`src/rtl/tl_master_port_if.sv`:
```
// TileLink-UL/UH channel bundle (A and D channels) shared by initiators and responders.
interface tilelink;
  logic        a_valid;
  logic        a_ready;
  logic [2:0]  a_opcode;
  logic [2:0]  a_param;
  logic [2:0]  a_size;
  logic [7:0]  a_source;
  logic [63:0] a_address;
  logic [7:0]  a_mask;
  logic [63:0] a_data;
  logic        a_corrupt;

  logic        d_valid;
  logic        d_ready;
  logic [2:0]  d_opcode;
  logic [1:0]  d_param;
  logic [2:0]  d_size;
  logic [7:0]  d_source;
  logic        d_denied;
  logic [63:0] d_data;
  logic        d_corrupt;

  modport master (
    output a_valid, a_opcode, a_param, a_size, a_source, a_address, a_mask, a_data, a_corrupt,
    input  a_ready,
    input  d_valid, d_opcode, d_param, d_size, d_source, d_denied, d_data, d_corrupt,
    output d_ready
  );

  modport slave (
    input  a_valid, a_opcode, a_param, a_size, a_source, a_address, a_mask, a_data, a_corrupt,
    output a_ready,
    output d_valid, d_opcode, d_param, d_size, d_source, d_denied, d_data, d_corrupt,
    input  d_ready
  );
endinterface

```
`src/rtl/tl_master_port.sv`:
```
// Single-outstanding TileLink initiator: one core request becomes one A beat, the
// matching D beat (or a watchdog timeout) becomes a one-cycle response strobe.
module tl_master_port #(
  parameter logic [7:0]  SRC_ID  = 8'd0,
  parameter int unsigned TIMEOUT = 1024
) (
  input  logic        clk,
  input  logic        rst_n,
  input  logic        req_valid,
  output logic        req_ready,
  input  logic [2:0]  req_op,
  input  logic [2:0]  req_param,
  input  logic [1:0]  req_size,
  input  logic        req_signed,
  input  logic [63:0] req_addr,
  input  logic [63:0] req_wdata,
  output logic        rsp_valid,
  output logic [63:0] rsp_data,
  output logic        rsp_denied,
  output logic        rsp_err,
  tilelink.master     bus
);

  localparam logic [2:0] TL_PUT_F      = 3'd0;
  localparam logic [2:0] TL_PUT_P      = 3'd1;
  localparam logic [2:0] TL_ARITH_DATA = 3'd2;
  localparam logic [2:0] TL_LOGIC_DATA = 3'd3;
  localparam logic [2:0] TL_GET        = 3'd4;

  typedef enum logic [1:0] {IDLE, REQ, RESP} state_e;

  state_e      state_q, state_d;
  logic [2:0]  a_opcode_q, a_opcode_d;
  logic [2:0]  a_param_q, a_param_d;
  logic [2:0]  a_size_q, a_size_d;
  logic [7:0]  a_source_q, a_source_d;
  logic [63:0] a_address_q, a_address_d;
  logic [7:0]  a_mask_q, a_mask_d;
  logic [63:0] a_data_q, a_data_d;
  logic        store_q, store_d;
  logic        signed_q, signed_d;
  logic [31:0] cnt_q, cnt_d;
  logic        rsp_valid_q, rsp_valid_d;
  logic        rsp_err_q, rsp_err_d;
  logic        rsp_denied_q, rsp_denied_d;
  logic [63:0] rsp_data_q, rsp_data_d;

  logic        accept;
  logic        beat_ok;
  logic        timeout_hit;
  logic [63:0] ext_data;

  assign accept      = (state_q == IDLE) && req_valid;
  assign beat_ok     = (state_q == RESP) && bus.d_valid && (bus.d_source == SRC_ID);
  // A beat arriving in the expiry cycle takes priority over the timeout.
  assign timeout_hit = (TIMEOUT != 0) && (state_q == RESP) && !beat_ok &&
                       (cnt_q == 32'(TIMEOUT - 1));

  always_ff @(posedge clk or negedge rst_n) begin
    if (!rst_n) state_q <= IDLE;
    else        state_q <= state_d;
  end

  always_comb begin
    state_d = state_q;
    unique case (state_q)
      IDLE:    if (req_valid) state_d = REQ;
      REQ:     if (bus.a_ready) state_d = RESP;
      RESP:    if (beat_ok || timeout_hit) state_d = IDLE;
      default: state_d = IDLE;
    endcase
  end

  always_comb begin
    req_ready   = (state_q == IDLE);
    bus.a_valid = (state_q == REQ);
    bus.d_ready = (state_q == RESP);
  end

  // Extension uses the size/signedness captured at request time, not d_size.
  always_comb begin
    ext_data = '0;
    unique case (a_size_q[1:0])
      2'd0: ext_data = {{56{signed_q & bus.d_data[7]}},  bus.d_data[7:0]};
      2'd1: ext_data = {{48{signed_q & bus.d_data[15]}}, bus.d_data[15:0]};
      2'd2: ext_data = {{32{signed_q & bus.d_data[31]}}, bus.d_data[31:0]};
      default: ext_data = bus.d_data;
    endcase
  end

  always_comb begin
    a_opcode_d   = a_opcode_q;
    a_param_d    = a_param_q;
    a_size_d     = a_size_q;
    a_source_d   = a_source_q;
    a_address_d  = a_address_q;
    a_mask_d     = a_mask_q;
    a_data_d     = a_data_q;
    store_d      = store_q;
    signed_d     = signed_q;
    cnt_d        = cnt_q;
    rsp_valid_d  = 1'b0;
    rsp_err_d    = rsp_err_q;
    rsp_denied_d = rsp_denied_q;
    rsp_data_d   = rsp_data_q;

    if (accept) begin
      unique case (req_op)
        3'd1:    a_opcode_d = (req_size == 2'd3) ? TL_PUT_F : TL_PUT_P;
        3'd2:    a_opcode_d = TL_ARITH_DATA;
        3'd3:    a_opcode_d = TL_LOGIC_DATA;
        default: a_opcode_d = TL_GET;
      endcase
      a_param_d   = (req_op == 3'd2 || req_op == 3'd3) ? req_param : '0;
      a_size_d    = {1'b0, req_size};
      a_source_d  = SRC_ID;
      a_address_d = req_addr;
      a_data_d    = req_wdata;
      unique case (req_size)
        2'd0:    a_mask_d = 8'h01;
        2'd1:    a_mask_d = 8'h03;
        2'd2:    a_mask_d = 8'h0F;
        default: a_mask_d = 8'hFF;
      endcase
      store_d  = (req_op == 3'd1);
      signed_d = req_signed;
    end

    if (state_q == REQ) cnt_d = '0;
    else if (state_q == RESP && !beat_ok) cnt_d = cnt_q + 32'd1;

    if (beat_ok) begin
      rsp_valid_d  = 1'b1;
      rsp_err_d    = 1'b0;
      rsp_denied_d = bus.d_denied;
      rsp_data_d   = store_q ? '0 : ext_data;
    end else if (timeout_hit) begin
      rsp_valid_d  = 1'b1;
      rsp_err_d    = 1'b1;
      rsp_denied_d = 1'b0;
      rsp_data_d   = '0;
    end
  end

  always_ff @(posedge clk or negedge rst_n) begin
    if (!rst_n) begin
      a_opcode_q   <= '0;
      a_param_q    <= '0;
      a_size_q     <= '0;
      a_source_q   <= '0;
      a_address_q  <= '0;
      a_mask_q     <= '0;
      a_data_q     <= '0;
      store_q      <= 1'b0;
      signed_q     <= 1'b0;
      cnt_q        <= '0;
      rsp_valid_q  <= 1'b0;
      rsp_err_q    <= 1'b0;
      rsp_denied_q <= 1'b0;
      rsp_data_q   <= '0;
    end else begin
      a_opcode_q   <= a_opcode_d;
      a_param_q    <= a_param_d;
      a_size_q     <= a_size_d;
      a_source_q   <= a_source_d;
      a_address_q  <= a_address_d;
      a_mask_q     <= a_mask_d;
      a_data_q     <= a_data_d;
      store_q      <= store_d;
      signed_q     <= signed_d;
      cnt_q        <= cnt_d;
      rsp_valid_q  <= rsp_valid_d;
      rsp_err_q    <= rsp_err_d;
      rsp_denied_q <= rsp_denied_d;
      rsp_data_q   <= rsp_data_d;
    end
  end

  assign bus.a_opcode  = a_opcode_q;
  assign bus.a_param   = a_param_q;
  assign bus.a_size    = a_size_q;
  assign bus.a_source  = a_source_q;
  assign bus.a_address = a_address_q;
  assign bus.a_mask    = a_mask_q;
  assign bus.a_data    = a_data_q;
  assign bus.a_corrupt = 1'b0;

  assign rsp_valid  = rsp_valid_q;
  assign rsp_err    = rsp_err_q;
  assign rsp_denied = rsp_denied_q;
  assign rsp_data   = rsp_data_q;

endmodule

```
`src/flat_wrapper.sv`:
```
// flat-port wrapper written by rule: the top's interface ports become plain ports
module tl_master_port_flat 
#(
  parameter logic [7:0]  SRC_ID  = 8'd0,
  parameter int unsigned TIMEOUT = 1024
)
  (clk, rst_n, req_valid, req_ready, req_op, req_param, req_size, req_signed, req_addr, req_wdata, rsp_valid, rsp_data, rsp_denied, rsp_err, bus_a_valid, bus_a_opcode, bus_a_param, bus_a_size, bus_a_source, bus_a_address, bus_a_mask, bus_a_data, bus_a_corrupt, bus_a_ready, bus_d_valid, bus_d_opcode, bus_d_param, bus_d_size, bus_d_source, bus_d_denied, bus_d_data, bus_d_corrupt, bus_d_ready);
  tilelink bus_i ();
  input  logic clk;
  input  logic rst_n;
  input  logic req_valid;
  output logic req_ready;
  input  logic [2:0] req_op;
  input  logic [2:0] req_param;
  input  logic [1:0] req_size;
  input  logic req_signed;
  input  logic [63:0] req_addr;
  input  logic [63:0] req_wdata;
  output logic rsp_valid;
  output logic [63:0] rsp_data;
  output logic rsp_denied;
  output logic rsp_err;
  output wire logic [$bits(bus_i.a_valid)-1:0] bus_a_valid;
  output wire logic [$bits(bus_i.a_opcode)-1:0] bus_a_opcode;
  output wire logic [$bits(bus_i.a_param)-1:0] bus_a_param;
  output wire logic [$bits(bus_i.a_size)-1:0] bus_a_size;
  output wire logic [$bits(bus_i.a_source)-1:0] bus_a_source;
  output wire logic [$bits(bus_i.a_address)-1:0] bus_a_address;
  output wire logic [$bits(bus_i.a_mask)-1:0] bus_a_mask;
  output wire logic [$bits(bus_i.a_data)-1:0] bus_a_data;
  output wire logic [$bits(bus_i.a_corrupt)-1:0] bus_a_corrupt;
  input wire logic [$bits(bus_i.a_ready)-1:0] bus_a_ready;
  input wire logic [$bits(bus_i.d_valid)-1:0] bus_d_valid;
  input wire logic [$bits(bus_i.d_opcode)-1:0] bus_d_opcode;
  input wire logic [$bits(bus_i.d_param)-1:0] bus_d_param;
  input wire logic [$bits(bus_i.d_size)-1:0] bus_d_size;
  input wire logic [$bits(bus_i.d_source)-1:0] bus_d_source;
  input wire logic [$bits(bus_i.d_denied)-1:0] bus_d_denied;
  input wire logic [$bits(bus_i.d_data)-1:0] bus_d_data;
  input wire logic [$bits(bus_i.d_corrupt)-1:0] bus_d_corrupt;
  output wire logic [$bits(bus_i.d_ready)-1:0] bus_d_ready;
  assign bus_a_valid = bus_i.a_valid;
  assign bus_a_opcode = bus_i.a_opcode;
  assign bus_a_param = bus_i.a_param;
  assign bus_a_size = bus_i.a_size;
  assign bus_a_source = bus_i.a_source;
  assign bus_a_address = bus_i.a_address;
  assign bus_a_mask = bus_i.a_mask;
  assign bus_a_data = bus_i.a_data;
  assign bus_a_corrupt = bus_i.a_corrupt;
  assign bus_i.a_ready = bus_a_ready;
  assign bus_i.d_valid = bus_d_valid;
  assign bus_i.d_opcode = bus_d_opcode;
  assign bus_i.d_param = bus_d_param;
  assign bus_i.d_size = bus_d_size;
  assign bus_i.d_source = bus_d_source;
  assign bus_i.d_denied = bus_d_denied;
  assign bus_i.d_data = bus_d_data;
  assign bus_i.d_corrupt = bus_d_corrupt;
  assign bus_d_ready = bus_i.d_ready;
  tl_master_port #(.SRC_ID(SRC_ID), .TIMEOUT(TIMEOUT)) u_core (.clk(clk), .rst_n(rst_n), .req_valid(req_valid), .req_ready(req_ready), .req_op(req_op), .req_param(req_param), .req_size(req_size), .req_signed(req_signed), .req_addr(req_addr), .req_wdata(req_wdata), .rsp_valid(rsp_valid), .rsp_data(rsp_data), .rsp_denied(rsp_denied), .rsp_err(rsp_err), .bus(bus_i));
endmodule
```
`config.mk`:
```
export PLATFORM = ihp-sg13g2
export DESIGN_NAME = tl_master_port_flat
export DESIGN_NICKNAME = d
export VERILOG_FILES = /design/src/rtl/tl_master_port_if.sv /design/src/rtl/tl_master_port.sv /design/src/flat_wrapper.sv
export SDC_FILE = /design/constraint.sdc
export NUM_CORES = 1
export LEC_CHECK = 0
export BUFFER_PORTS_ARGS = -buffer_cell sg13g2_buf_2
export CORE_UTILIZATION = 45
export CTS_CLUSTER_DIAMETER = 40
export DETAILED_ROUTE_END_ITERATION = 10
export GPL_TIMING_DRIVEN = 1
export HOLD_SLACK_MARGIN = 0.03
export PLACE_DENSITY = 0.83
export SLEW_MARGIN = 25
export SYNTH_ARGS = -nofsm -noshare
export SYNTH_HDL_FRONTEND = slang
export SYNTH_SLANG_ARGS = --single-unit
export TNS_END_PERCENT = 30
```
`constraint.sdc`:
```
create_clock -name clk -period 1.3 [get_ports clk]
set_input_delay 0.13 -clock clk [delete_from_list [all_inputs] [get_ports clk]]
set_output_delay 0.13 -clock clk [all_outputs]
set_load 0.005 [all_outputs]
```
`ihp-sg13g2_excerpts/config.mk`:
```
# From ihp-sg13g2/config.mk (excerpt)
# A value set with ?= is a default, which the design's own settings replace.
export DONT_USE_CELLS += \
sg13g2_lgcp_1 \
sg13g2_sighold \
sg13g2_slgcp_1 \
sg13g2_dfrbp_2
export IO_PLACER_V ?= Metal2
export IO_PLACER_H ?= Metal3
export CORE_MARGIN ?= 17.5
export PLACE_DENSITY ?= 0.65
export MIN_ROUTING_LAYER    ?= Metal2
export MAX_ROUTING_LAYER    ?= Metal5
```
`ihp-sg13g2_excerpts/tech.lef`:
```
# From ihp-sg13g2/lef/sg13g2_tech.lef (excerpt)
LAYER Metal1
  TYPE ROUTING ;
  DIRECTION HORIZONTAL ;
  PITCH 0.42 ;
  WIDTH 0.16 ;
END Metal1
LAYER Metal2
  TYPE ROUTING ;
  DIRECTION VERTICAL ;
  PITCH 0.48 ;
  WIDTH 0.20 ;
END Metal2
LAYER Metal3
  TYPE ROUTING ;
  DIRECTION HORIZONTAL ;
  PITCH 0.42 ;
  WIDTH 0.20 ;
END Metal3
LAYER Metal4
  TYPE ROUTING ;
  DIRECTION VERTICAL ;
  PITCH 0.48 ;
  WIDTH 0.20 ;
END Metal4
LAYER Metal5
  TYPE ROUTING ;
  DIRECTION HORIZONTAL ;
  PITCH 0.42 ;
  WIDTH 0.20 ;
END Metal5
# From ihp-sg13g2/lef/sg13g2_stdcell.lef (excerpt)
SITE CoreSite
  CLASS CORE ;
  SIZE 0.48 BY 3.78 ;
END CoreSite
```
`ihp-sg13g2_excerpts/setRC.tcl`:
```
# From ihp-sg13g2/setRC.tcl (excerpt)
# Resistance in kohm and capacitance in pF, per um of wire. Final timing uses extracted values instead.
set_layer_rc -layer Metal2 -resistance 2.53519E-03 -capacitance 1.69121E-04
set_layer_rc -layer Metal3 -resistance 1.54329E-03 -capacitance 1.82832E-04
set_layer_rc -layer Metal4 -resistance 6.31424E-04 -capacitance 1.66454E-04
set_layer_rc -layer Metal5 -resistance 6.84051E-04 -capacitance 8.57431E-05
set_wire_rc -signal -resistance 2.07259E-03 -capacitance 1.73072E-04
set_wire_rc -clock -resistance 2.48603E-03 -capacitance 1.44812E-04
```
`ihp-sg13g2_excerpts/cells.lib`:
```
/* An excerpt, not the whole library; the values are those that the flow read. It holds, for a
   selection of cell families, the type with the most instances after synthesis (run 1). It also
   covers part of the worst setup path after synthesis (run 1). Some of that path's arcs have their
   delay table, in full. Where several tables fit an arc's edges, the slowest sets its delay; tables
   that set no delay on this path are left out. Further tables are examples, with their first few
   index points only. Everything else is left out. */
/* ihp-sg13g2/lib/sg13g2_stdcell_typ_1p20V_25C.lib */
library (sg13g2_stdcell_typ_1p20V_25C) {
  delay_model : table_lookup;
  capacitive_load_unit (1,pf);
  leakage_power_unit : "1pW";
  time_unit : "1ns";
  voltage_unit : "1V";
  nom_temperature : 25;
  nom_voltage : 1.2;
  operating_conditions (sg13g2_stdcell_typ_1p20V_25C) {
    process : 1;
    temperature : 25;
    voltage : 1.2;
  }
  power_lut_template (POWER_7x7ds1) {
    variable_1 : input_transition_time;
    variable_2 : total_output_net_capacitance;
  }
  lu_table_template (TIMING_DELAY_7x7ds1) {
    variable_1 : input_net_transition;
    variable_2 : total_output_net_capacitance;
  }
  power_lut_template (passive_POWER_7x1ds1) {
    variable_1 : input_transition_time;
  }
  cell (sg13g2_and3_1) {
    area : 12.7008;
    pin (X) {
      direction : "output";
      function : "(A*B*C)";
      max_capacitance : 0.3;
      timing () {
        related_pin : "C";
        timing_sense : positive_unate;
        timing_type : combinational;
        cell_rise (TIMING_DELAY_7x7ds1) {
          index_1 ("0.0186, 0.0966, 0.174, 0.3294, 0.6408, 1.263, 2.5074");
          index_2 ("0.001, 0.0234, 0.039, 0.0648, 0.108, 0.18, 0.3");
          values ( \
            "0.102966, 0.178324, 0.22243, 0.294124, 0.413739, 0.612853, 0.944214", \
            "0.132, 0.208011, 0.252019, 0.323793, 0.443281, 0.642261, 0.973695", \
            "0.152779, 0.230248, 0.274508, 0.346346, 0.466001, 0.665074, 0.997022", \
            "0.18448, 0.264937, 0.309197, 0.381143, 0.500783, 0.699853, 1.03113", \
            "0.230182, 0.31692, 0.361601, 0.433694, 0.553215, 0.752401, 1.08406", \
            "0.288852, 0.39, 0.4359, 0.508476, 0.62829, 0.827051, 1.15799", \
            "0.366046, 0.489932, 0.541633, 0.617824, 0.73948, 0.938305, 1.27002" \
          );
        }
      }
    }
    pin (A) {
      direction : "input";
      capacitance : 0.00253572;
    }
    pin (B) {
      direction : "input";
      capacitance : 0.00251441;
    }
    pin (C) {
      direction : "input";
      capacitance : 0.00252248;
    }
  }
  cell (sg13g2_buf_1) {
    area : 7.2576;
    cell_leakage_power : 110.317;
    pin (X) {
      direction : "output";
      function : "A";
      max_capacitance : 0.3;
    }
    pin (A) {
      direction : "input";
      capacitance : 0.00226339;
    }
  }
  cell (sg13g2_dfrbpq_1) {
    area : 48.9888;
    cell_leakage_power : 510.516;
    pin (Q) {
      direction : "output";
      function : "IQ";
      max_capacitance : 0.3;
    }
    pin (CLK) {
      direction : "input";
      capacitance : 0.00276968;
      internal_power () {
        rise_power (passive_POWER_7x1ds1) {
          index_1 ("0.0186, 0.0966, 0.174");
          values ( \
            "0.0110468, 0.0106605, 0.0106869" \
          );
        }
      }
    }
    pin (D) {
      direction : "input";
      capacitance : 0.00141962;
    }
    pin (RESET_B) {
      direction : "input";
      capacitance : 0.00508666;
    }
    ff (IQ,IQN) {
      clear : "RESET_B'";
      clocked_on : "CLK";
      next_state : "D";
    }
  }
  cell (sg13g2_mux2_1) {
    area : 18.144;
    cell_leakage_power : 246.339;
    pin (X) {
      direction : "output";
      function : "(!S*A0)+(S*A1)";
      max_capacitance : 0.3;
      timing () {
        related_pin : "S";
        timing_sense : negative_unate;
        timing_type : combinational;
        when : "(A0 * !A1)";
        cell_fall (TIMING_DELAY_7x7ds1) {
          index_1 ("0.0186, 0.0966, 0.174, 0.3294, 0.6408, 1.263, 2.5074");
          index_2 ("0.001, 0.0234, 0.039, 0.0648, 0.108, 0.18, 0.3");
          values ( \
            "0.138607, 0.204684, 0.240811, 0.299048, 0.395457, 0.555442, 0.821987", \
            "0.171992, 0.237997, 0.274246, 0.332492, 0.428918, 0.58914, 0.855724", \
            "0.193266, 0.259153, 0.295551, 0.353757, 0.450214, 0.610351, 0.876965", \
            "0.223782, 0.289763, 0.326061, 0.384371, 0.480781, 0.640974, 0.90745", \
            "0.268417, 0.334422, 0.370815, 0.429111, 0.525507, 0.685743, 0.952196", \
            "0.330238, 0.396961, 0.433315, 0.491585, 0.588106, 0.748273, 1.01484", \
            "0.412935, 0.481315, 0.517845, 0.576458, 0.672935, 0.833431, 1.0999" \
          );
        }
      }
      internal_power () {
        related_pin : "S";
        rise_power (POWER_7x7ds1) {
          index_1 ("0.0186, 0.0966, 0.174");
          index_2 ("0.001, 0.0234");
          values ( \
            "0.00907677, 0.00945737", \
            "0.00898543, 0.00934673", \
            "0.00895423, 0.00924473" \
          );
        }
      }
    }
    pin (A0) {
      direction : "input";
      capacitance : 0.00278055;
    }
    pin (A1) {
      direction : "input";
      capacitance : 0.00288461;
    }
    pin (S) {
      direction : "input";
      capacitance : 0.00505031;
    }
  }
  cell (sg13g2_nand3_1) {
    area : 9.072;
    cell_leakage_power : 87.1848;
    pin (Y) {
      direction : "output";
      function : "!(A*B*C)";
      max_capacitance : 0.3;
    }
    pin (A) {
      direction : "input";
      capacitance : 0.00287977;
    }
    pin (B) {
      direction : "input";
      capacitance : 0.00300949;
    }
    pin (C) {
      direction : "input";
      capacitance : 0.00297917;
    }
  }
  cell (sg13g2_o21ai_1) {
    area : 9.072;
    cell_leakage_power : 126.64;
    pin (Y) {
      direction : "output";
      function : "!((A1+A2)*B1)";
      max_capacitance : 0.3;
    }
    pin (A1) {
      direction : "input";
      capacitance : 0.00337155;
    }
    pin (A2) {
      direction : "input";
      capacitance : 0.0033406;
    }
    pin (B1) {
      direction : "input";
      capacitance : 0.00320963;
    }
  }
}
```
Use of the excerpt's cells after synthesis (run 1)
instances and area
  cell type                      count  area of all instances (um2)
  dfrbpq_1                       242    11855.3
  mux2_1                         144    2612.7
  o21ai_1                        85     771.1
  nand3_1                        79     716.7
  buf_1                          67     486.3
  and3_1                         1      12.7
  types not in the excerpt (27)  279    2823.1
  total                          897    19277.9

Cell delays on the worst setup path before layout (run 1)
OpenSTA, ideal clock, no wires.

start of the path
  kind = register to register
  clock arrival at the launching flip-flop = 0.0000 ns

arc by arc
  cell type  arc     transitions  input slew (ns)  load (pF)  arc delay (ns)  arrival at the output (ns)
  dfrbpq_1   CLK->Q  rise->rise   0.0000           0.0112     0.1772          0.1772
  and4_1     C->X    rise->rise   0.0565           0.0087     0.1781          0.3553
  buf_8      A->X    rise->rise   0.0610           0.0213     0.0844          0.4397
  and4_2     D->X    rise->rise   0.0261           0.0116     0.1937          0.6333
  buf_8      A->X    rise->rise   0.0589           0.0306     0.0871          0.7204
  and4_1     C->X    rise->rise   0.0304           0.0087     0.1686          0.8891
  buf_8      A->X    rise->rise   0.0616           0.0211     0.0847          0.9737
  and3_1     C->X    rise->rise   0.0260           0.0051     0.1195          1.0933
  mux2_1     S->X    rise->fall   0.0424           0.0014     0.1500          1.2433

end of the path
  data arrival time = 1.2433 ns
  required time = 1.1783 ns
  setup slack = -0.0650 ns

==> flow_summary_export.csv, run 1 <==
group,metric,value,unit
run_status,status,"finished, violations left",
run_status,violations,"negative setup slack",
drt,wl_metal4,2799,microns
synthesis,synth.area.top_cells,"dfrbpq_1 (61%), mux2_1 (14%), o21ai_1 (4.0%), nand3_1 (3.7%), buf_1 (2.5%)",
setup_path,reg2reg_slack,-0.02,ns
sta,period_minus_slack,1.319,ns
sta,final_hold_viol_count,0,
pwr,power_density,1018,nW/um^2
pwr,seq_power_share,0.466,
sta,setup_ws,-0.01907,ns
grt,grt_util_all_layers,0.1269,
drt,wl_metal3,24290,microns
drt,firstDrtPassIters,5,
clocking,clk_pin_slew_worst_paths,0.03,ns
die,dieArea,58550,sq um
clocking,ctsHtreeMaxLevel,3,
pwr,switching_power,6.914,mW
placement,io_buffers,428,
die,num_io_pins,448,
sta,finalCritPeriodShare,1.015,
setup_path,crit_path_start,"u_core.cnt_q[6]",
drt,drc_errors,0,
sta,maxSlewViolCount,0,
synthesis,muxShareOfSynthArea,0.1355,
pwr,vdd_drop_max,13170,uV
synthesis,synthCells,897,
setup_path,rr_worst_depth,6,
drt,vias,10340,
sta,drv_fanout,0,
grt,antenna_found_initial,0,
grt,grt_overflow,0,
setup_path,criticalPathCategory,"register to register",
die,start_util,0.4576,
drt,routed_wl,58710,microns
clocking,clock-root-buffer,"buf_8",
pwr,p_sw_frac,0.2265,
synthesis,synth_compound_gate_area_share,0.08131,
setup_path,r2r-end,"u_core.cnt_q[29]",
sta,setup_tns,-0.04171,ns
synthesis,synth_comb_area_leader,"multiplexers",
synthesis,synth_commonest_cells,"dfrbpq_1 (242), mux2_1 (144), o21ai_1 (85)",
clocking,cts_buffer_depth,3,
drt,viasPerCell,6.140,
die,die_w,242.0,microns
pwr,combPwrFrac,0.222,
die,coreArea,42130,sq um
layout,synthToLayoutAreaGrowth,55.61,%
setup_path,arrival,1.50,ns
grt,grt_max_degree,9,
setup_path,cp-end-kind,"register",
pwr,p_int,23.61,mW
pwr,clock_power_share,0.311,
synthesis,synth_seq_area_share,0.6150,
sta,setup_violations,3,
grt,grt_pass1_wl,84420,microns
drt,wl_per_cell,34.86,microns
clocking,clk-insertion-delay-late,0.31,ns
clocking,numCtsBuffers,50,
layout,stdcell_count,1684,
synthesis,syn_avg_cell_area,21.49,sq um
layout,final_layout_size_suffix_gt1_frac,0.3622,
run,cap_viol_max_count,0,
clocking,cts_tree,"done",
synthesis,syn_area,19280,sq um
sta,slew_headroom,0.8850,
layout,diodes,0,
sta,grt_setup_unrepaired,"yes",
synthesis,yosysUniqueCellTypes,33,
sta,skew,0.008079,ns
clocking,cts_num_sinks,242,
synthesis,yosysWarnings,1,
worst_hold_path,min_path_type,"primary input to register",
die,die_h,242.0,microns
synthesis,synthXorXnorAreaFrac,0.009035,
sta,tightest_slew,0.2885,ns
drt,drt-metal2-wl,31570,microns
synthesis,yosys_register_bits,242,
synthesis,synth_simple_gate_area_share,0.1088,
layout,fin_nets,1873,
setup_path,critPathLaunchType,"register",
die,nWellTaps,0,
synthesis,synth_most_common_cell,"dfrbpq_1",
synthesis,synth_ff_type,"dfrbpq_1",
drt,drtAntennaViolNets,0,
layout,final_core_util,0.7121,
setup_path,r2r-start,"u_core.cnt_q[6]",
synthesis,netlist.area_leader.share,0.6150,
grt,grt_pass1_vias,10590,
setup_path,crit_path_max_fanout,6,
pwr,p_leak,1108,nW
die,rows,54,
placement,hpwl,38730,microns
setup_path,endpoint,"u_core.cnt_q[29]",
placement,finalWeightedCongestion,0.6427,
sta,timing.fmax,0.7581,GHz
setup_path,worstPathRequired,1.49,ns
drt,drt_iter0_drc,816,
synthesis,yosys.area.top_type,"dfrbpq_1",
placement,placed_cells,1421,
worst_hold_path,holdPathStages,3,
layout,nFillCells,1568,
-- worst min path at each step --
stage / start / endpoint / slack, ns
final: bus_d_data[44] / u_core.rsp_data[44] / 0.06
after global routing: bus_d_data[40] / u_core.rsp_data[40] / 0.03
after CTS: bus_d_data[59] / u_core.rsp_data[59] / 0.03
after detailed placement: u_core.rsp_err / u_core.rsp_err / 0.28
after global placement: u_core.bus.a_param[0] / u_core.bus.a_param[0] / 0.27
after floorplan: rst_n / u_core.bus.a_address[0] / 0.23
-- cells by family after synthesis --
kind of cell / after synthesis
compound gates: 160
xor+xnor: 12
buf+inv: 114
flops: 242
mux: 144
other cells: 1
simple gates: 224
-- placed cells by master, fill, tap and decap left out, types with 2 or more instances in the layout --
cell type / Yosys / final
a21o_1: 31 / 31
a21oi_1: 42 / 42
a22oi_1: 2 / 2
and2_1: 4 / 4
and4_1: 5 / 4
and4_2: 1 / 2
buf_1: 67 / 110
buf_16: 0 / 58
buf_2: 12 / 472
buf_4: 7 / 19
buf_8: 6 / 27
dfrbpq_1: 242 / 238
dfrbpq_2: 0 / 4
dlygate4sd3_1: 0 / 164
inv_1: 21 / 25
inv_2: 0 / 10
inv_4: 1 / 7
mux2_1: 144 / 144
nand2_1: 39 / 38
nand2b_1: 14 / 13
nand3_1: 79 / 79
nand3b_1: 3 / 3
nand4_1: 19 / 19
nor2_1: 25 / 24
nor2_2: 1 / 2
nor2b_1: 3 / 3
nor3_1: 10 / 10
nor4_1: 10 / 9
nor4_2: 5 / 6
o21ai_1: 85 / 85
or2_1: 2 / 2
or3_1: 2 / 2
tielo: 1 / 10
xnor2_1: 2 / 2
xor2_1: 10 / 10
-- worst max-delay path, stage by stage, from the launching register on --
cell and delay [ns]:
dfrbpq_1 0.18, and4_1 0.19, and4_2 0.24, buf_1 0.15, nand4_1 0.20, nor3_1 0.13
nand3b_1 0.11
-- layout make-up --
type	instances	area (sq um)	area share
flip-flops and latches	242	11860	0.3954
clock buffers	67	2713	0.09042
repair buffers	783	8589	0.2863
multi-input cells	540	6477	0.2159
clock inverters	20	157.9	0.005262
inverters	22	127.0	0.004234
tie cells	10	72.58	0.002419
-- routing by layer --
metal	track usage	part of all wire
Metal2	0.3295	0.54
Metal3	0.1853	0.41
Metal4	0.008518	0.048
Metal5	0	0.00085
-- flip-flops by register name, indices dropped and copies added (netlist names) --
name	flops
u_core.bus.a_size	1
u_core.bus.a_param	3
u_core.rsp_data	64
u_core.rsp_denied	1
u_core.signed_q	1
u_core.bus.a_data	64
u_core.rsp_err	1
u_core.bus.a_mask	4
u_core.store_q	1
u_core.cnt_q	32
u_core.bus.a_address	64
u_core.state_q	2
u_core.bus.a_opcode	3
u_core.rsp_valid	1
-- stage by stage --
step | hold slack [ns] | setup WS, ns | power [mW] | cell area [sq um]
after global placement | 0.2726 | 0.003595 | 19.90 | 24060
after CTS | 0.03163 | -0.005322 | 29.93 | 29640
after floorplan | 0.2270 | -0.01040 | 16.85 | 19350
final | 0.05541 | -0.01907 | 30.53 | 30000
after detailed placement | 0.2775 | -0.05997 | 20.12 | 24070
after global routing | 0.03195 | -0.1177 | 31.43 | 30000
-- power groups by stage --
stage	combinational (mW)	clock (mW)	sequential, mW
detailed placement	6.08	0	14.0
floorplan	2.95	0	13.9
finish	6.79	9.51	14.2
CTS	6.43	9.46	14.0
global route	7.19	9.86	14.4
global placement	5.90	0	14.0
-- repair_timing --
item	in CTS	in global routing
hold endpoints to repair	163	1
setup buffers	3	9
resized for setup	6	30
cloned	0	0
hold buffers	163	1
pin swaps	3	27
endpoints found under the setup margin	35	164
(Power assumes the default switching activity.)
==> inputs of run 2 (changes only) <==
--- a/config.mk
+++ b/config.mk
@@ -6,12 +6,14 @@
 export NUM_CORES = 1
 export LEC_CHECK = 0
 export BUFFER_PORTS_ARGS = -buffer_cell sg13g2_buf_2
+export CAP_MARGIN = 20
 export CORE_UTILIZATION = 45
 export CTS_CLUSTER_DIAMETER = 40
 export DETAILED_ROUTE_END_ITERATION = 10
 export GPL_TIMING_DRIVEN = 1
 export HOLD_SLACK_MARGIN = 0.03
 export PLACE_DENSITY = 0.83
+export SKIP_CTS_REPAIR_TIMING = 1
 export SLEW_MARGIN = 25
 export SYNTH_ARGS = -nofsm -noshare
 export SYNTH_HDL_FRONTEND = slang
==> run 2 against run 1 <==
The run still ends with negative setup slack unresolved. Global-route usage is 2.2 points lower. Critical path depth is 2 higher. Register-to-register slack hardly changed. Utilization is 0.099 points lower. Combinational power hardly changed. Clock skew is 0.0021 ns higher. Count of clock-buffer cells in the layout stayed put. Worst setup slack better by 0.0095 ns. Flip-flop and latch count stayed put. Routed wire length is 0.29% lower. Critical path type unchanged. Critical endpoint is now u_core.rsp_data[0].
==> flow_summary_export.csv, run 2 (synthesis results as in run 1) <==
group,metric,value,unit
run_status,status,"finished, violations left",
run_status,violations,"negative setup slack",
grt,grt_max_degree,9,
placement,io_buffers,428,
setup_path,crit_path_frequent_cell,"buf_16",
clocking,clk_pin_slew_worst_paths,0.03,ns
setup_path,critPathMaxStageDelay,0.24,ns
setup_path,crit_path_max_fanout,8,
pwr,vdd_drop_max,11750,uV
layout,fin_nets,1872,
layout,stdcell_area,29960,sq um
layout,final_layout_size_suffix_gt1_frac,0.3630,
drt,viasPerCell,6.158,
die,die_w,242.0,microns
clocking,clock-root-buffer,"buf_8",
pwr,power_density,1019,nW/um^2
clocking,cts_tree,"done",
drt,drt_iter0_drc,753,
drt,wl_per_cell,34.78,microns
sta,period_minus_slack,1.310,ns
layout,multiInputGateArea,6470,sq um
setup_path,cpMaxStageDelayCell,"and4_2",
grt,grt_pass1_wl,70650,microns
clocking,numCtsBuffers,50,
clocking,cts_num_sinks,242,
drt,vias,10360,
sta,drv_fanout,0,
sta,finalCritPeriodShare,1.007,
drt,drc_errors,0,
placement,placed_area,24070,sq um
clocking,clk-insertion-delay-late,0.32,ns
die,nWellTaps,0,
sta,skew,0.01019,ns
grt,grt_overflow,0,
grt,grt_util_all_layers,0.1049,
layout,regArea,11870,sq um
die,start_util,0.4576,
layout,synthToLayoutAreaGrowth,55.40,%
sta,setup_ws,-0.009524,ns
die,die_h,242.0,microns
sta,slew_headroom,0.8824,
layout,final_cell_mix,"buf_2 (473), dfrbpq_1 (234), dlygate4sd3_1 (163), mux2_1 (144), buf_1 (110)",
sta,grt_setup_unrepaired,"yes",
worst_hold_path,min_path_type,"primary input to register",
setup_path,arrival,1.49,ns
drt,firstDrtPassIters,5,
grt,antenna_found_initial,0,
run,cap_viol_max_count,0,
layout,diodes,0,
setup_path,rr_worst_depth,8,
setup_path,cp-end-kind,"register",
die,rows,54,
die,dieArea,58550,sq um
pwr,p_leak,1111,nW
setup_path,path_cells,"and4_1, and4_2, nand4_1, buf_4, buf_16, buf_16, nand3_1, o21ai_1",
layout,mostFrequentLayoutCell,"buf_2",
drt,routed_wl,58540,microns
drt,drtAntennaViolNets,0,
placement,hpwl,38730,microns
clocking,ctsHtreeMaxLevel,3,
sta,final_hold_viol_count,0,
sta,maxSlewViolCount,0,
worst_hold_path,holdPathStages,3,
setup_path,criticalPathCategory,"register to register",
die,num_io_pins,448,
layout,final_core_util,0.7111,
sta,timing.fmax,0.7636,GHz
setup_path,critPathLaunchType,"register",
sta,tightest_slew,0.2949,ns
clocking,cts_buffer_depth,3,
setup_path,worstPathRequired,1.48,ns
sta,setup_violations,3,
placement,finalWeightedCongestion,0.6427,
die,coreArea,42130,sq um
sta,hold_ws,0.04081,ns
layout,nFillCells,1565,
grt,grt_pass1_vias,9427,
-- run 2: metrics by stage --
| step | power, mW | cells | setup slack, ns | TNS, ns |
|---|---|---|---|---|
| floorplan | 16.85 | 906 | -0.01040 | -0.01296 |
| global placement | 19.90 | 1420 | 0.003595 | 0 |
| detailed placement | 20.12 | 1421 | -0.05997 | -0.3998 |
| CTS | 29.60 | 1508 | -0.1413 | -0.4842 |
| global route | 31.40 | 1683 | -0.09599 | -4.381 |
| finish | 30.52 | 1683 | -0.009524 | -0.01276 |
-- run 2: final cells by class --
| type | count | share of cell area |
|---|---|---|
| Sequential cell | 242 | 0.3962 |
| Inverter | 22 | 0.004179 |
| Clock buffer | 67 | 0.09055 |
| Tie cell | 10 | 0.002423 |
| Clock inverter | 20 | 0.005269 |
| Multi-Input combinational cell | 540 | 0.2160 |
| Timing Repair Buffer | 782 | 0.2854 |
-- run 2: critical path: cells and delay by family, from the launching register on --
family	cells	cell delay, ns
AND/OR/NAND/NOR	4	0.62
buffers and inverters	3	0.30
flip-flops	1	0.19
AO/OA/AOI/OAI	1	0.07
-- run 2: power breakdown --
part / switching, mW / internal, mW
combinational: 3.03 / 3.74
sequential: 1.07 / 13.2
clock: 2.82 / 6.70
total: 6.92 / 23.6
-- run 2: worst paths after layout --
kind | startpoint | endpoint | slack [ns]
max | u_core.cnt_q[0] | u_core.rsp_data[0] | -0.01
min | bus_d_data[33] | u_core.rsp_data[33] | 0.04
max reg2reg | u_core.cnt_q[0] | u_core.rsp_data[0] | -0.01
min reg2reg | u_core.rsp_err | u_core.rsp_err | 0.28
max in group asynchronous | rst_n | u_core.bus.a_address[16] | 0.25
min in group asynchronous | rst_n | u_core.bus.a_address[17] | 0.45
-- run 2: routing by layer --
metal	up-vias	wire, microns	GRT usage
Metal5	-	0	0
Metal4	0	2883	0.003288
Metal3	420	24310	0.1669
Metal2	5063	31350	0.2589
Metal1	4881	-	-
